**src/rtl/instr_field_pipe.sv**
```systemverilog
// instr_field_pipe: registered MIPS instruction field splitter between fetch
// and decode. The raw word is decoded combinationally in front of the output
// register, so the output stage always holds finished fields. A two-entry
// buffer (output register + skid register) keeps full throughput under
// backpressure, and flush squashes everything that is held or arriving.
//
// Handshake: a beat moves on a port in any cycle where valid and ready are
// both 1 at the rising edge. A producer holds valid and data steady until
// the beat moves. in_ready comes straight from a register (~skid_valid), and
// out_valid/payload stay put while out_ready is low.
module instr_field_pipe #(
  parameter int PC_W       = 32,
  parameter int EXT_W      = 32,
  parameter bit ZEXT_LOGIC = 1'b1
) (
  input  logic             clk,
  input  logic             rst_n,
  input  logic             flush,
  input  logic             in_valid,
  output logic             in_ready,
  input  logic [31:0]      in_instr,
  input  logic [PC_W-1:0]  in_pc,
  output logic             out_valid,
  input  logic             out_ready,
  output logic [5:0]       out_opcode,
  output logic [4:0]       out_rs,
  output logic [4:0]       out_rt,
  output logic [4:0]       out_rd,
  output logic [4:0]       out_shamt,
  output logic [5:0]       out_funct,
  output logic [15:0]      out_imm,
  output logic [25:0]      out_target,
  output logic             out_bgez,
  output logic [EXT_W-1:0] out_imm_ext,
  output logic [PC_W-1:0]  out_jaddr,
  output logic [PC_W-1:0]  out_pc
);

  // Holding state
  logic              r_out_valid;
  logic              r_skid_valid;
  logic [31:0]       r_skid_instr;
  logic [PC_W-1:0]   r_skid_pc;

  // Output payload registers
  logic [5:0]        r_opcode;
  logic [4:0]        r_rs;
  logic [4:0]        r_rt;
  logic [4:0]        r_rd;
  logic [4:0]        r_shamt;
  logic [5:0]        r_funct;
  logic [15:0]       r_imm;
  logic [25:0]       r_target;
  logic              r_bgez;
  logic [EXT_W-1:0]  r_imm_ext;
  logic [PC_W-1:0]   r_jaddr;
  logic [PC_W-1:0]   r_pc;

  // Handshake and steering
  logic              w_accept;
  logic              w_out_free;
  logic              w_load_out;
  logic              w_load_skid;

  // Decode path
  logic [31:0]       w_src_instr;
  logic [PC_W-1:0]   w_src_pc;
  logic [5:0]        w_opcode;
  logic [15:0]       w_imm;
  logic              w_zext;
  logic [EXT_W-1:0]  w_imm_ext;
  logic [PC_W-1:0]   w_jaddr;

  assign in_ready   = ~r_skid_valid;
  assign w_accept   = in_valid & ~r_skid_valid;
  // Output register can take a new beat: it is empty or draining this cycle.
  assign w_out_free = ~r_out_valid | out_ready;
  // Output loads from skid if it holds something, else from an accepted beat.
  assign w_load_out  = ~flush & w_out_free & (r_skid_valid | w_accept);
  // New beat parks in skid when the output is blocked, or when the skid is
  // being drained into the output in the same cycle.
  assign w_load_skid = ~flush & w_accept & (r_skid_valid | ~w_out_free);

  // Oldest beat wins the decode path: skid content ahead of the input port.
  assign w_src_instr = r_skid_valid ? r_skid_instr : in_instr;
  assign w_src_pc    = r_skid_valid ? r_skid_pc    : in_pc;
  assign w_opcode    = w_src_instr[31:26];
  assign w_imm       = w_src_instr[15:0];
  assign w_zext      = ZEXT_LOGIC && ((w_opcode == 6'h0C) || (w_opcode == 6'h0D) ||
                                      (w_opcode == 6'h0E));

  // Immediate extension: zero-extend logical ops when enabled, else sign-extend.
  always_comb begin
    w_imm_ext       = '0;
    w_imm_ext[15:0] = w_imm;
    for (int b = 16; b < EXT_W; b++) begin
      w_imm_ext[b] = w_zext ? 1'b0 : w_imm[15];
    end
  end

  // Jump address: upper PC bits kept, low 28 bits from target word-aligned.
  always_comb begin
    w_jaddr       = w_src_pc;
    w_jaddr[27:0] = {w_src_instr[25:0], 2'b00};
  end

  // Valid bits for the output register and skid register.
  always_ff @(posedge clk or negedge rst_n) begin
    if (!rst_n) begin
      r_out_valid  <= 1'b0;
      r_skid_valid <= 1'b0;
    end else if (flush) begin
      r_out_valid  <= 1'b0;
      r_skid_valid <= 1'b0;
    end else if (w_out_free) begin
      r_out_valid  <= r_skid_valid | w_accept;
      r_skid_valid <= r_skid_valid & w_accept;
    end else begin
      r_skid_valid <= r_skid_valid | w_accept;
    end
  end

  // Skid register keeps the raw word and PC; decode happens on the way out.
  always_ff @(posedge clk or negedge rst_n) begin
    if (!rst_n) begin
      r_skid_instr <= '0;
      r_skid_pc    <= '0;
    end else if (w_load_skid) begin
      r_skid_instr <= in_instr;
      r_skid_pc    <= in_pc;
    end
  end

  // Output payload captures the fully decoded fields of the selected beat.
  always_ff @(posedge clk or negedge rst_n) begin
    if (!rst_n) begin
      r_opcode  <= '0;
      r_rs      <= '0;
      r_rt      <= '0;
      r_rd      <= '0;
      r_shamt   <= '0;
      r_funct   <= '0;
      r_imm     <= '0;
      r_target  <= '0;
      r_bgez    <= 1'b0;
      r_imm_ext <= '0;
      r_jaddr   <= '0;
      r_pc      <= '0;
    end else if (w_load_out) begin
      r_opcode  <= w_opcode;
      r_rs      <= w_src_instr[25:21];
      r_rt      <= w_src_instr[20:16];
      r_rd      <= w_src_instr[15:11];
      r_shamt   <= w_src_instr[10:6];
      r_funct   <= w_src_instr[5:0];
      r_imm     <= w_imm;
      r_target  <= w_src_instr[25:0];
      r_bgez    <= w_src_instr[20];
      r_imm_ext <= w_imm_ext;
      r_jaddr   <= w_jaddr;
      r_pc      <= w_src_pc;
    end
  end

  assign out_valid   = r_out_valid;
  assign out_opcode  = r_opcode;
  assign out_rs      = r_rs;
  assign out_rt      = r_rt;
  assign out_rd      = r_rd;
  assign out_shamt   = r_shamt;
  assign out_funct   = r_funct;
  assign out_imm     = r_imm;
  assign out_target  = r_target;
  assign out_bgez    = r_bgez;
  assign out_imm_ext = r_imm_ext;
  assign out_jaddr   = r_jaddr;
  assign out_pc      = r_pc;

endmodule

```
**config.mk**
```make
export PLATFORM = asap7
export DESIGN_NAME = instr_field_pipe
export DESIGN_NICKNAME = d
export VERILOG_FILES = /design/src/rtl/instr_field_pipe.sv
export SDC_FILE = /design/constraint.sdc
export NUM_CORES = 1
export LEC_CHECK = 0
export ABC_CLOCK_PERIOD_IN_PS = 378
export BUFFER_PORTS_ARGS = -buffer_cell BUFx2_ASAP7_75t_R
export CORE_MARGIN = 1.2
export CORE_UTILIZATION = 31
export CORNER = TC
export CTS_BUF_LIST = BUFx16f_ASAP7_75t_R
export DETAILED_ROUTE_END_ITERATION = 8
export PLACE_DENSITY_LB_ADDON = 0.12
export SLEW_MARGIN = 40
export SYNTH_ARGS = -nofsm -noshare
export SYNTH_HDL_FRONTEND = slang
export SYNTH_SLANG_ARGS = --single-unit
```
**constraint.sdc**
```tcl
# times in ps, capacitances in fF
create_clock -name clk -period 378 [get_ports clk]
set_input_delay 56.7 -clock clk [delete_from_list [all_inputs] [get_ports clk]]
set_output_delay 56.7 -clock clk [all_outputs]
set_load 2 [all_outputs]
```
==> results.md, run 1 <==
- Area delta synth->final: 25.8%
- TritonCTS Buffers: 17
- Most common cell after layout, fill and taps aside: BUFx2
- Seq pwr share: between 30% and 40%
- Final worst slack: 95.1 ps
- Max Transition Viols Final: 0
- Initial Util: 31.5%
- Net Sw Frac: about 32%
- CTS tree: built
- Worst Reg2Reg Path Length in Cells: 5
- Port Buffer Count: 239
- TritonRoute pass-1 iters: 3
- Setup Skew: roughly 6.1 ps
- Drt initial violations: 157
- P_sw: roughly 0.47 mW
- DP HPWL: around 1500 µm
- Final setup viols: 0
- Post-route DRC violation count: 0
- Final period utilization: between 70% and 80%
- Synth Instances: a little under 700
- CORE AREA: roughly 310 µm²
- GPL Wtd Cong: just over 0.5
- Post-Syn Area: between 90 and 100 µm²
- Peak supply drop: approximately 4.7 mV
- Clock Latency Late Sink: a little over 60 ps
- H-tree depth: 4
- Post-DRT Antenna Nets: 0
- Highest-count cells in the layout ignoring fill and taps: 239 x BUFx2, 131 x DFFASRHQNx1, 131 x TIEHIx1
- Grt total ovfl: 0
- Outcome: complete, no violations
- Worst path required time: roughly 320 ps
- Reg2reg start: r_skid_valid
- Routed WL: around 2200 µm
- Hold WC Path Type: input pin to async pin
- Vias post-DR: 6,782
- Synth Warn #: 1
- Clk sinks: approximately 130
- Compound-Gate Fraction of Synth Area: a little over a fifth
- Post-CTS sizing: 0
- Final Cell Area: 123 µm²
- Setup TNS: 0 ps
- CP endpoint kind: output pin
- Reg2Reg Capture Point: out_imm_ext[16]
- Post-CTS setup buffers: 0
- Fin. Hold Viols: 0
- Simple-Gate Fraction of Synth Area: approximately an eighth
- Final Util: 39.6%
- Sequential share of the synthesized area: between 50% and 60%
- Syn_area_per_cell: ~0.14 µm²
- Period minus WS final: approximately 280 ps
- Arr. time, crit path: about 230 ps
- Ratio of cells with drive above 1 in the final layout: a little under two fifths
- Main combinational cell family by area after synthesis: compound AO/OA/AOI/OAI gates
- Final nets: just over 1,000
- Pwr dens: 12,000 mW/mm²
- Max clock buf depth: 2
- Comb power frac: roughly a quarter
- Adder-Cell Fraction of Synth Area: 0%
- Netlist cell types: 24
- Fmax: between 3 and 4 GHz
- XOR/XNOR Fraction of Synth Area: 0%
- Int Pwr: around 1 mW
- Die H: 20.1 µm
- Fin Hold WS: approximately 15 ps
- Root Driver: BUFx16f
- Fillers: roughly 1,600
- Pre-CTS setup slack: between 100 and 150 ps
- Die area: approximately 400 µm²
- R2R Setup Slk: roughly 100 ps
- Global-route wire length before repair: approximately 3400 µm
- Vias per std cell: around 6.2
- Die Wd: 20.1 µm
- Critical path class: flop to output pin
- Worst-path clk slew: approximately 14 ps
- FF+latch count, synth: roughly 130
- Wire length per cell: approximately 2.0 µm
- Crit path launch type: flop
- Total Routing Usage GR: 6.48%
- Slew margin rel.: about half
- Vias in the first global route: 6,104
- IO Pins: approximately 240
- Standard-cell row count: 65
- Post-CTS Hold Buffers: 0
- Largest net degree at the start of global routing: between 60 and 70
- Leak: ~84 nW
- Least-Margin Pin Slew: 157 ps
- RSZ-0062 raised after global routing: false
- CP Max Fanout: 23
- Clock share of power: between 30% and 40%
- # Max-Cap Violations: 0
- DP Area: between 100 and 150 µm²
- Antenna Diode Count: 0
[flip-flops by register name (all words and copies together) (netlist names)]
name,count
r_skid_valid,1
r_skid_pc,32
out_target,1
out_opcode,6
out_imm_ext,17
out_rs,4
out_jaddr,1
out_pc,32
out_valid,1
out_rt,4
r_skid_instr,32
[synthesized netlist by cell type]
library cell	instances	area share, %
DFFASRHQNx1	131	51
BUFx2	129	9.6
INVx1	72	3.2
AO21x1	66	5.9
NOR2x1	66	5.9
NAND2x1	64	5.7
OA211x2	63	7.5
AOI21x1	62	7.4
BUFx3	13	1.2
BUFx4f	5	0.60
AND2x2	2	0.18
OA21x2	2	0.21
OR2x2	2	0.18
OR4x1	2	0.21
AND4x1	1	0.10
AO221x1	1	0.15
AO22x1	1	0.13
AO32x1	1	0.12
AOI211x1	1	0.18
BUFx6f	1	0.15
OAI21x1	1	0.12
OR3x1	1	0.090
TIEHIx1	1	0.045
TIELOx1	1	0.045
[worst max path at each step]
stage / from / endpoint / slack (ps)
floorplan: r_skid_valid / out_rs[0] / 127
global placement: r_skid_valid / out_imm_ext[16] / 116
detailed placement: r_skid_valid / out_imm_ext[16] / 108
CTS: r_skid_valid / in_ready / 92
global route: r_skid_valid / in_ready / 86
finish: r_skid_valid / in_ready / 95
[area by class of cell]
cell class | count | area (µm²) | area share (%)
Timing Repair Buffer | 254 | 19.7 | 16.1
Multi-Input combinational cell | 336 | 33.4 | 27.2
Sequential cell | 131 | 49.7 | 40.5
Clock buffer | 17 | 5.45 | 4.44
Tap cell | 130 | 3.79 | 3.09
Clock inverter | 15 | 1.75 | 1.43
Tie cell | 133 | 5.82 | 4.74
Inverter | 72 | 3.15 | 2.57
[per-stage QoR]
step           std cells  total power [mW]
6_report            1088              1.47
5_1_grt             1088              1.52
4_1_cts             1085              1.48
3_5_place_dp        1053             0.937
3_3_place_gp        1053             0.937
2_1_floorplan        820             0.842
[power by group through the flow]
stage	Clock [mW]	Sequential, mW	Combinational, mW
after detailed placement	0	0.562	0.375
after floorplan	0	0.553	0.289
final	0.539	0.555	0.373
after global routing	0.562	0.562	0.396
after global placement	0	0.563	0.373
after CTS	0.548	0.556	0.376
[critical path: stages (launching register included)]
cell	delay [ps]
DFFASRHQNx1	79
BUFx3	49
BUFx2	36
[layer usage]
metal / global-route usage [%] / share of wire (%) / wire, µm / up-vias
M7: 0 / 0 / 0 / -
M6: 0 / 0 / 0 / 0
M5: 2.38 / 5.7 / 125 / 2
M4: 2.43 / 8.8 / 192 / 135
M2: 16.1 / 44 / 955 / 3779
M3: 11.2 / 42 / 904 / 357
M1: - / - / - / 2509
[kinds of logic after synthesis]
family | Yosys count
DFF | 131
AOI/OAI and AO/OA | 198
and+or+nand+nor | 138
other | 2
buffers and inverters | 220
(Power assumes the default switching activity.)
==> inputs of run 2 (changes only) <==
Settings changed: ABC_AREA from default to 1, ABC_CLOCK_PERIOD_IN_PS 378 to 280.
Clock period 378 ps to 280 ps, I/O delays scaled along.
==> run 2 against run 1 <==
Against the previous run: setup slack got worse by 79 ps; core utilization shrank 0.27 points; critical path type unchanged; sequential power up 37%; global-route usage decreased by 0.37 points; wire length is 2.1% lower.
==> results.md, run 2 <==
- Outcome: complete, no violations (unchanged)
- Ratio of cells with drive above 1 in the final layout: 37.3% (was 37.1%)
- CP Max Fanout: 59 (was 23)
- Reg2reg start: r_skid_valid (unchanged)
- Simple-Gate Fraction of Synth Area: 18.3% (was 12.4%)
- Pre-CTS setup slack: 26.4 ps (was 108 ps)
- Pwr dens: 16,200 mW/mm² (was 12,000 mW/mm²)
- Fillers: 1,740 (was 1,618)
- Grt total ovfl: 0 (unchanged)
- Ys flop type: DFFASRHQNx1 (unchanged)
- H-tree depth: 4 (unchanged)
- Post-Syn Area: 102 µm² (was 97.5 µm²)
- Peak supply drop: 5.93 mV (was 4.74 mV)
- R2R Setup Slk: 17 ps (was 104 ps)
- Post-CTS setup buffers: 0 (unchanged)
- Hold WC Path Type: input pin to async pin (unchanged)
- Setup crit start: r_skid_valid (unchanged)
- FF+latch count, synth: 131 (unchanged)
- Highest-count cells in the layout ignoring fill and taps: 238 x BUFx2, 131 x DFFASRHQNx1, 131 x TIEHIx1 (was 239 x BUFx2, 131 x DFFASRHQNx1, 131 x TIEHIx1)
- Max Transition Viols Final: 0 (unchanged)
- Setup TNS: 0 ps (unchanged)
- Port Buffer Count: 239 (unchanged)
- Antenna Diode Count: 0 (unchanged)
- Wire length per cell: 1.84 µm (was 2.00 µm)
- Arr. time, crit path: 222 ps (was 226 ps)
- Standard-cell row count: 66 (was 65)
- Multi-input logic area: 36.8 µm² (was 33.4 µm²)
- Fin Hold WS: 1.04 ps (was 14.7 ps)
- GPL Wtd Cong: 0.508 (was 0.509)
- Most common cell after layout, fill and taps aside: BUFx2 (unchanged)
- TritonRoute pass-1 iters: 4 (was 3)
- Routed WL: 2130 µm (was 2180 µm)
- # Max-Cap Violations: 0 (unchanged)
- Clock Latency Late Sink: 59 ps (was 61 ps)
- Largest net degree at the start of global routing: 62 (was 69)
- Sequential share of the synthesized area: 48.9% (was 50.9%)
- Final nets: 1,085 (was 1,014)
- Total Routing Usage GR: 6.11% (was 6.48%)
- Post-route DRC violation count: 0 (unchanged)
- IO Pins: 242 (unchanged)
- Reg2Reg Capture Point: out_pc[22] (was out_imm_ext[16])
- Max clock buf depth: 2 (unchanged)
- Most instantiated cells after synthesis: 131 x DFFASRHQNx1, 127 x NOR2x1, 122 x BUFx2 (was 131 x DFFASRHQNx1, 129 x BUFx2, 72 x INVx1)
- Fin. Hold Viols: 0 (unchanged)
- Final setup viols: 0 (unchanged)
- Post-DRT Antenna Nets: 0 (unchanged)
- TritonCTS Buffers: 17 (unchanged)
- Leak: 89.5 nW (was 83.7 nW)
- FFs w/ async S/R, synth: 100% (unchanged)
- Area leader, netlist: DFFASRHQNx1 (unchanged)
- Syn_area_per_cell: 0.135 µm² (was 0.142 µm²)
- XOR/XNOR Fraction of Synth Area: 0% (unchanged)
- Die Wd: 20.5 µm (was 20.1 µm)
- Synth top area share: 48.9% (was 50.9%)
- Synth Instances: 751 (was 689)
- Register area: 49.7 µm² (unchanged)
- Crit path launch type: flop (unchanged)
- RSZ-0062 raised after global routing: false (unchanged)
- CP endpoint kind: output pin (unchanged)
- Die H: 20.5 µm (was 20.1 µm)
- Critical path class: flop to output pin (unchanged)
- Setup Skew: 5.96 ps (was 6.06 ps)
- Die area: 420 µm² (was 405 µm²)
- Vias post-DR: 6,762 (was 6,782)
- Fmax: between 3 and 4 GHz
- Most common cell in the netlist: DFFASRHQNx1 (unchanged)
- CTS tree: built (unchanged)
- Clk sinks: 131 (unchanged)
- Final period utilization: between 90 and 100%
- Worst path required time: 238 ps (was 321 ps)
- Final Util: 39.3% (was 39.6%)
- Worst Reg2Reg Path Length in Cells: 5 (unchanged)
- Global-route wire length before repair: 3280 µm (was 3380 µm)
- Vias per std cell: 5.83 (was 6.23)
- Period minus WS final: roughly 260 ps
- Synth Warn #: 1 (unchanged)
- Netlist cell types: 20 (was 24)
- Area delta synth->final: 24.5% (was 25.8%)
- Vias in the first global route: 6,394 (was 6,104)
- Adder-Cell Fraction of Synth Area: 0% (unchanged)
- Synth area leaders: DFFASRHQNx1 49%, NOR2x1 11%, AO21x1 9.3% (was DFFASRHQNx1 51%, BUFx2 9.6%, OA211x2 7.5%)
- Compound-Gate Fraction of Synth Area: 17.9% (was 21.8%)
- Worst-path clk slew: 13 ps (was 14 ps)
- Main combinational cell family by area after synthesis: simple AND/OR/NAND/NOR gates (was compound AO/OA/AOI/OAI gates)
- Drt initial violations: 97 (was 157)
- Least-Margin Pin Slew: 144 ps (was 157 ps)
- Final worst slack: 15.9 ps (was 95.1 ps)
- Tot Pwr: 2.04 mW (was 1.47 mW)
- Initial Util: 31.6% (was 31.5%)
- Slew margin rel.: 54.9% (was 50.9%)
- Root Driver: BUFx16f (unchanged)
- CORE AREA: 321 µm² (was 310 µm²)
- DP HPWL: 1580 µm (was 1510 µm)
[run 2: cell types whose count changed after synthesis, moves of 6 or more]
cell     change
OA21x2      +67
BUFx6f      +10
NAND2x1      +8
BUFx2        -7
AO21x1      +42
AO21x2      +10
INVx1        -6
NOR2x1      +61
OA211x2     -63
AOI21x1     -62
[run 2: logic make-up after synthesis]
group,Yosys count
AOI/OAI and AO/OA,193
buffers and inverters,216
DFF,131
other,2
and+or+nand+nor,209
[run 2: critical path, stage by stage (launching register included)]
cell and delay, ps:
DFFASRHQNx1 74, BUFx10 45, BUFx2 36
[run 2: layout make-up]
type                    instances  area share (%)
well taps                     132            3.04
inverters                      68            2.38
repair buffers                263            16.4
clock buffers                  17            4.31
flip-flops and latches        131            39.3
tie cells                     133            4.60
multi-input cells             402            29.1
clock inverters                14           0.877
[run 2: worst max path at each step]
| stage | to | slack (ps) | depth (start not counted) |
|---|---|---|---|
| 5_1_grt | in_ready | 4 | 2 |
| 4_1_cts | in_ready | 2 | 2 |
| 2_1_floorplan | out_imm_ext[16] | 43 | 7 |
| 6_report | in_ready | 16 | 2 |
| 3_3_place_gp | out_imm_ext[16] | 31 | 6 |
| 3_5_place_dp | out_imm_ext[16] | 26 | 6 |
[run 2: timing repair]
action                                 CTS  global route
endpoints found under the hold margin    0             0
setup endpoints to repair                0             1
gates resized for setup                  0             2
hold buffers                             0             0
[run 2: layer usage]
metal | wire length, µm | track usage [%] | vias to the layer above
M2 | 893 | 14.0 | 3670
M4 | 215 | 2.81 | 115
M3 | 914 | 11.2 | 341
M1 | - | - | 2636
M6 | 0 | 0 | 0
M7 | 0 | 0 | -
M5 | 109 | 2.15 | 0
[run 2: per-stage QoR]
stage          instance area (µm²)  cells
2_1_floorplan                  107    882
3_3_place_gp                   120   1129
3_5_place_dp                   120   1129
4_1_cts                        126   1160
5_1_grt                        126   1160
6_report                       126   1160
[run 2: power by group]
| group | total, mW | switching [mW] | internal [mW] |
|---|---|---|---|
| sequential | 0.760 | 0.100 | 0.660 |
| combinational | 0.579 | 0.280 | 0.299 |
| clock | 0.705 | 0.271 | 0.434 |
==> inputs of run 3 (changes only) <==
Settings changed: CORE_UTILIZATION 31 to 45, SLEW_MARGIN 40 to default.
==> run 3 against run 2 <==
Against the previous run: the flow now finishes with violations (negative setup slack); final cell count is 2.6% lower; worst hold slack improved by 5.9 ps; sequential power hardly changed; total power down 1.2%; largest cell class unchanged; register-to-register slack worse by 27 ps; global-route usage is 1.7 points higher; fmax is 8.7% lower; critical path type is now flop to flop; sequential share of layout area is 0.61 points higher; critical path depth grew 4; core utilization grew 17 points; via count up 0.93%.
==> results.md, run 3 (synthesized netlist as in run 2, its figures left out) <==
- Antenna Diode Count: 0 (unchanged)
- DP HPWL: 1430 µm (was 1580 µm)
- TritonCTS Buffers: 17 (unchanged)
- Arr. time, crit path: 326 ps (was 222 ps)
- GPL Wtd Cong: 0.516 (was 0.508)
- Clock Latency Late Sink: 59 ps (about the same)
- Routed WL: 1950 µm (was 2130 µm)
- Area delta synth->final: 22.6% (was 24.5%)
- Pwr dens: 16,200 mW/mm² (about the same)
- Post-route DRC violation count: 0 (unchanged)
- P_sw: 0.635 mW (was 0.651 mW)
- Outcome: complete, but fails checks (was complete, no violations)
- Clock share of power: 33.9% (was 34.5%)
- Die area: 303 µm² (was 420 µm²)
- CP endpoint kind: flop (was output pin)
- Grt total ovfl: 0 (unchanged)
- Placed cell count: 1,099 (was 1,129)
- Worst path required time: 317 ps (was 238 ps)
- CP Buf/Inv Count: 1 (was 2)
- Fin. Hold Viols: 0 (unchanged)
- Total Routing Usage GR: 7.83% (was 6.11%)
- Ratio of cells with drive above 1 in the final layout: 36.5% (was 37.3%)
- Highest-count cells in the layout ignoring fill and taps: 238 x BUFx2, 131 x DFFASRHQNx1, 131 x TIEHIx1 (unchanged)
- Final nets: 1,077 (was 1,085)
- Fmax: 3.46 GHz (was 3.79 GHz)
- Initial Util: 45.7% (was 31.6%)
- Pre-CTS setup slack: 30.7 ps (was 26.4 ps)
- Setup Skew: 5.60 ps (was 5.96 ps)
- Final std cells w/o fill: 1,130 (was 1,160)
- Vias per std cell: 6.04 (was 5.83)
- H-tree depth: 4 (unchanged)
- Slew margin rel.: 50.0% (was 54.9%)
- Int Pwr: 1.38 mW (was 1.39 mW)
- Final period utilization: 103% (was 94.3%)
- IO Pins: 242 (unchanged)
- # Max-Cap Violations: 0 (unchanged)
- Reg2reg start: r_skid_valid (unchanged)
- CP max-delay cell: DFFASRHQNx1 (unchanged)
- Period minus WS final: 289 ps (was 264 ps)
- Hold WC Path Type: input pin to flop (was input pin to async pin)
- Drt initial violations: 148 (was 97)
- Die Wd: 17.4 µm (was 20.5 µm)
- RSZ-0062 raised after global routing: true (was false)
- CTS tree: built (unchanged)
- Max clock buf depth: 2 (unchanged)
- Top delay family on crit path: simple AND/OR/NAND/NOR gates (was buffers and inverters)
- Critical path class: flop to flop (was flop to output pin)
- Post-DRT Antenna Nets: 0 (unchanged)
- Net Sw Frac: 31.4% (was 31.8%)
- TritonRoute pass-1 iters: 3 (was 4)
- Port Buffer Count: 239 (unchanged)
- Peak supply drop: 6.29 mV (was 5.93 mV)
- Vias post-DR: 6,825 (was 6,762)
- Largest net degree at the start of global routing: 76 (was 62)
- Comb power frac: 28.4% (was 28.3%)
- CORE AREA: 222 µm² (was 321 µm²)
- Least-Margin Pin Slew: 160 ps (was 144 ps)
- Root Driver: BUFx16f (unchanged)
- Hold_sp: in_pc[9]
- Leak: 87.2 nW (was 89.5 nW)
- Standard-cell row count: 55 (was 66)
- Cells along the critical path: BUFx12, NAND2x1, OAI21x1, NAND2x1, NOR3x1, OAI21x1 (was BUFx10, BUFx2)
- Setup crit start: r_skid_valid (unchanged)
- Most common cell after layout, fill and taps aside: BUFx2 (unchanged)
- Seq pwr share: 37.6% (was 37.2%)
- Failing checks: negative setup slack
- CP Max Fanout: 75 (was 59)
- Die H: 17.4 µm (was 20.5 µm)
- Clk sinks: 131 (unchanged)
- Wire length per cell: 1.72 µm (was 1.84 µm)
- Crit path launch type: flop (unchanged)
- Vias in the first global route: 6,316 (was 6,394)
- Worst-path clk slew: 12 ps (was 13 ps)
- Max Transition Viols Final: 0 (unchanged)
- Final Util: 56.0% (was 39.3%)
- Final setup viols: 30 (was 0)
- Global-route wire length before repair: 3110 µm (was 3280 µm)
- Fin Hold WS: 6.91 ps (was 1.04 ps)
- Post-CTS setup buffers: 0 (unchanged)
- Worst path max stage delay: 70 ps (was 74 ps)
- Final worst slack: -9.42 ps (was 15.9 ps)
==> run 3: worst paths after layout <==
kind	depth (start not counted)	slack [ps]	endpoint
max	6	-9	out_imm_ext[16]
max reg2reg	6	-9	out_imm_ext[16]
min	2	7	r_skid_pc[9]
min reg2reg	1	61	out_imm_ext[15]
max in group asynchronous	3	155	r_skid_instr[27]
min in group asynchronous	2	12	out_pc[27]
==> run 3: cell type report <==
type	instances	area, µm²
multi-input combinational	402	36.8
fill	1268	97.6
tap	110	3.21
clock inverter	14	0.962
sequential	131	49.7
inverter	68	3.00
tie	133	5.82
timing repair buffer	255	19.6
clock buffer	17	5.45
==> run 3: routing by layer <==
metal	GRT usage [%]	routed length [µm]	vias up
M4	3.26	183	157
M2	18.1	772	3648
M1	-	-	2620
M6	0	0	0
M3	13.7	843	398
M7	0	0	-
M5	3.91	148	2
==> run 3: repair_timing <==
action                                  in CTS  in global routing
pin swaps                                    0                  0
hold buffers                                 1                  0
hold endpoints to repair                     1                  0
gates cloned                                 0                  0
resized for setup                            1                  3
endpoints found under the setup margin       1                 15
==> run 3: metrics by stage <==
stage                     setup TNS [ps]  power (mW)  instance area [µm²]
after floorplan                        0        1.22                  107
after global placement                 0        1.34                  118
after detailed placement               0        1.35                  118
after CTS                              0        2.03                  124
after global routing              -0.499        2.09                  124
final                               -216        2.02                  124
==> run 3: power by group through the flow <==
stage	Clock (mW)	Combinational [mW]	Sequential [mW]
after detailed placement	0	0.578	0.768
after floorplan	0	0.465	0.758
after global routing	0.713	0.606	0.769
after global placement	0	0.575	0.769
after CTS	0.693	0.580	0.761
final	0.685	0.574	0.760
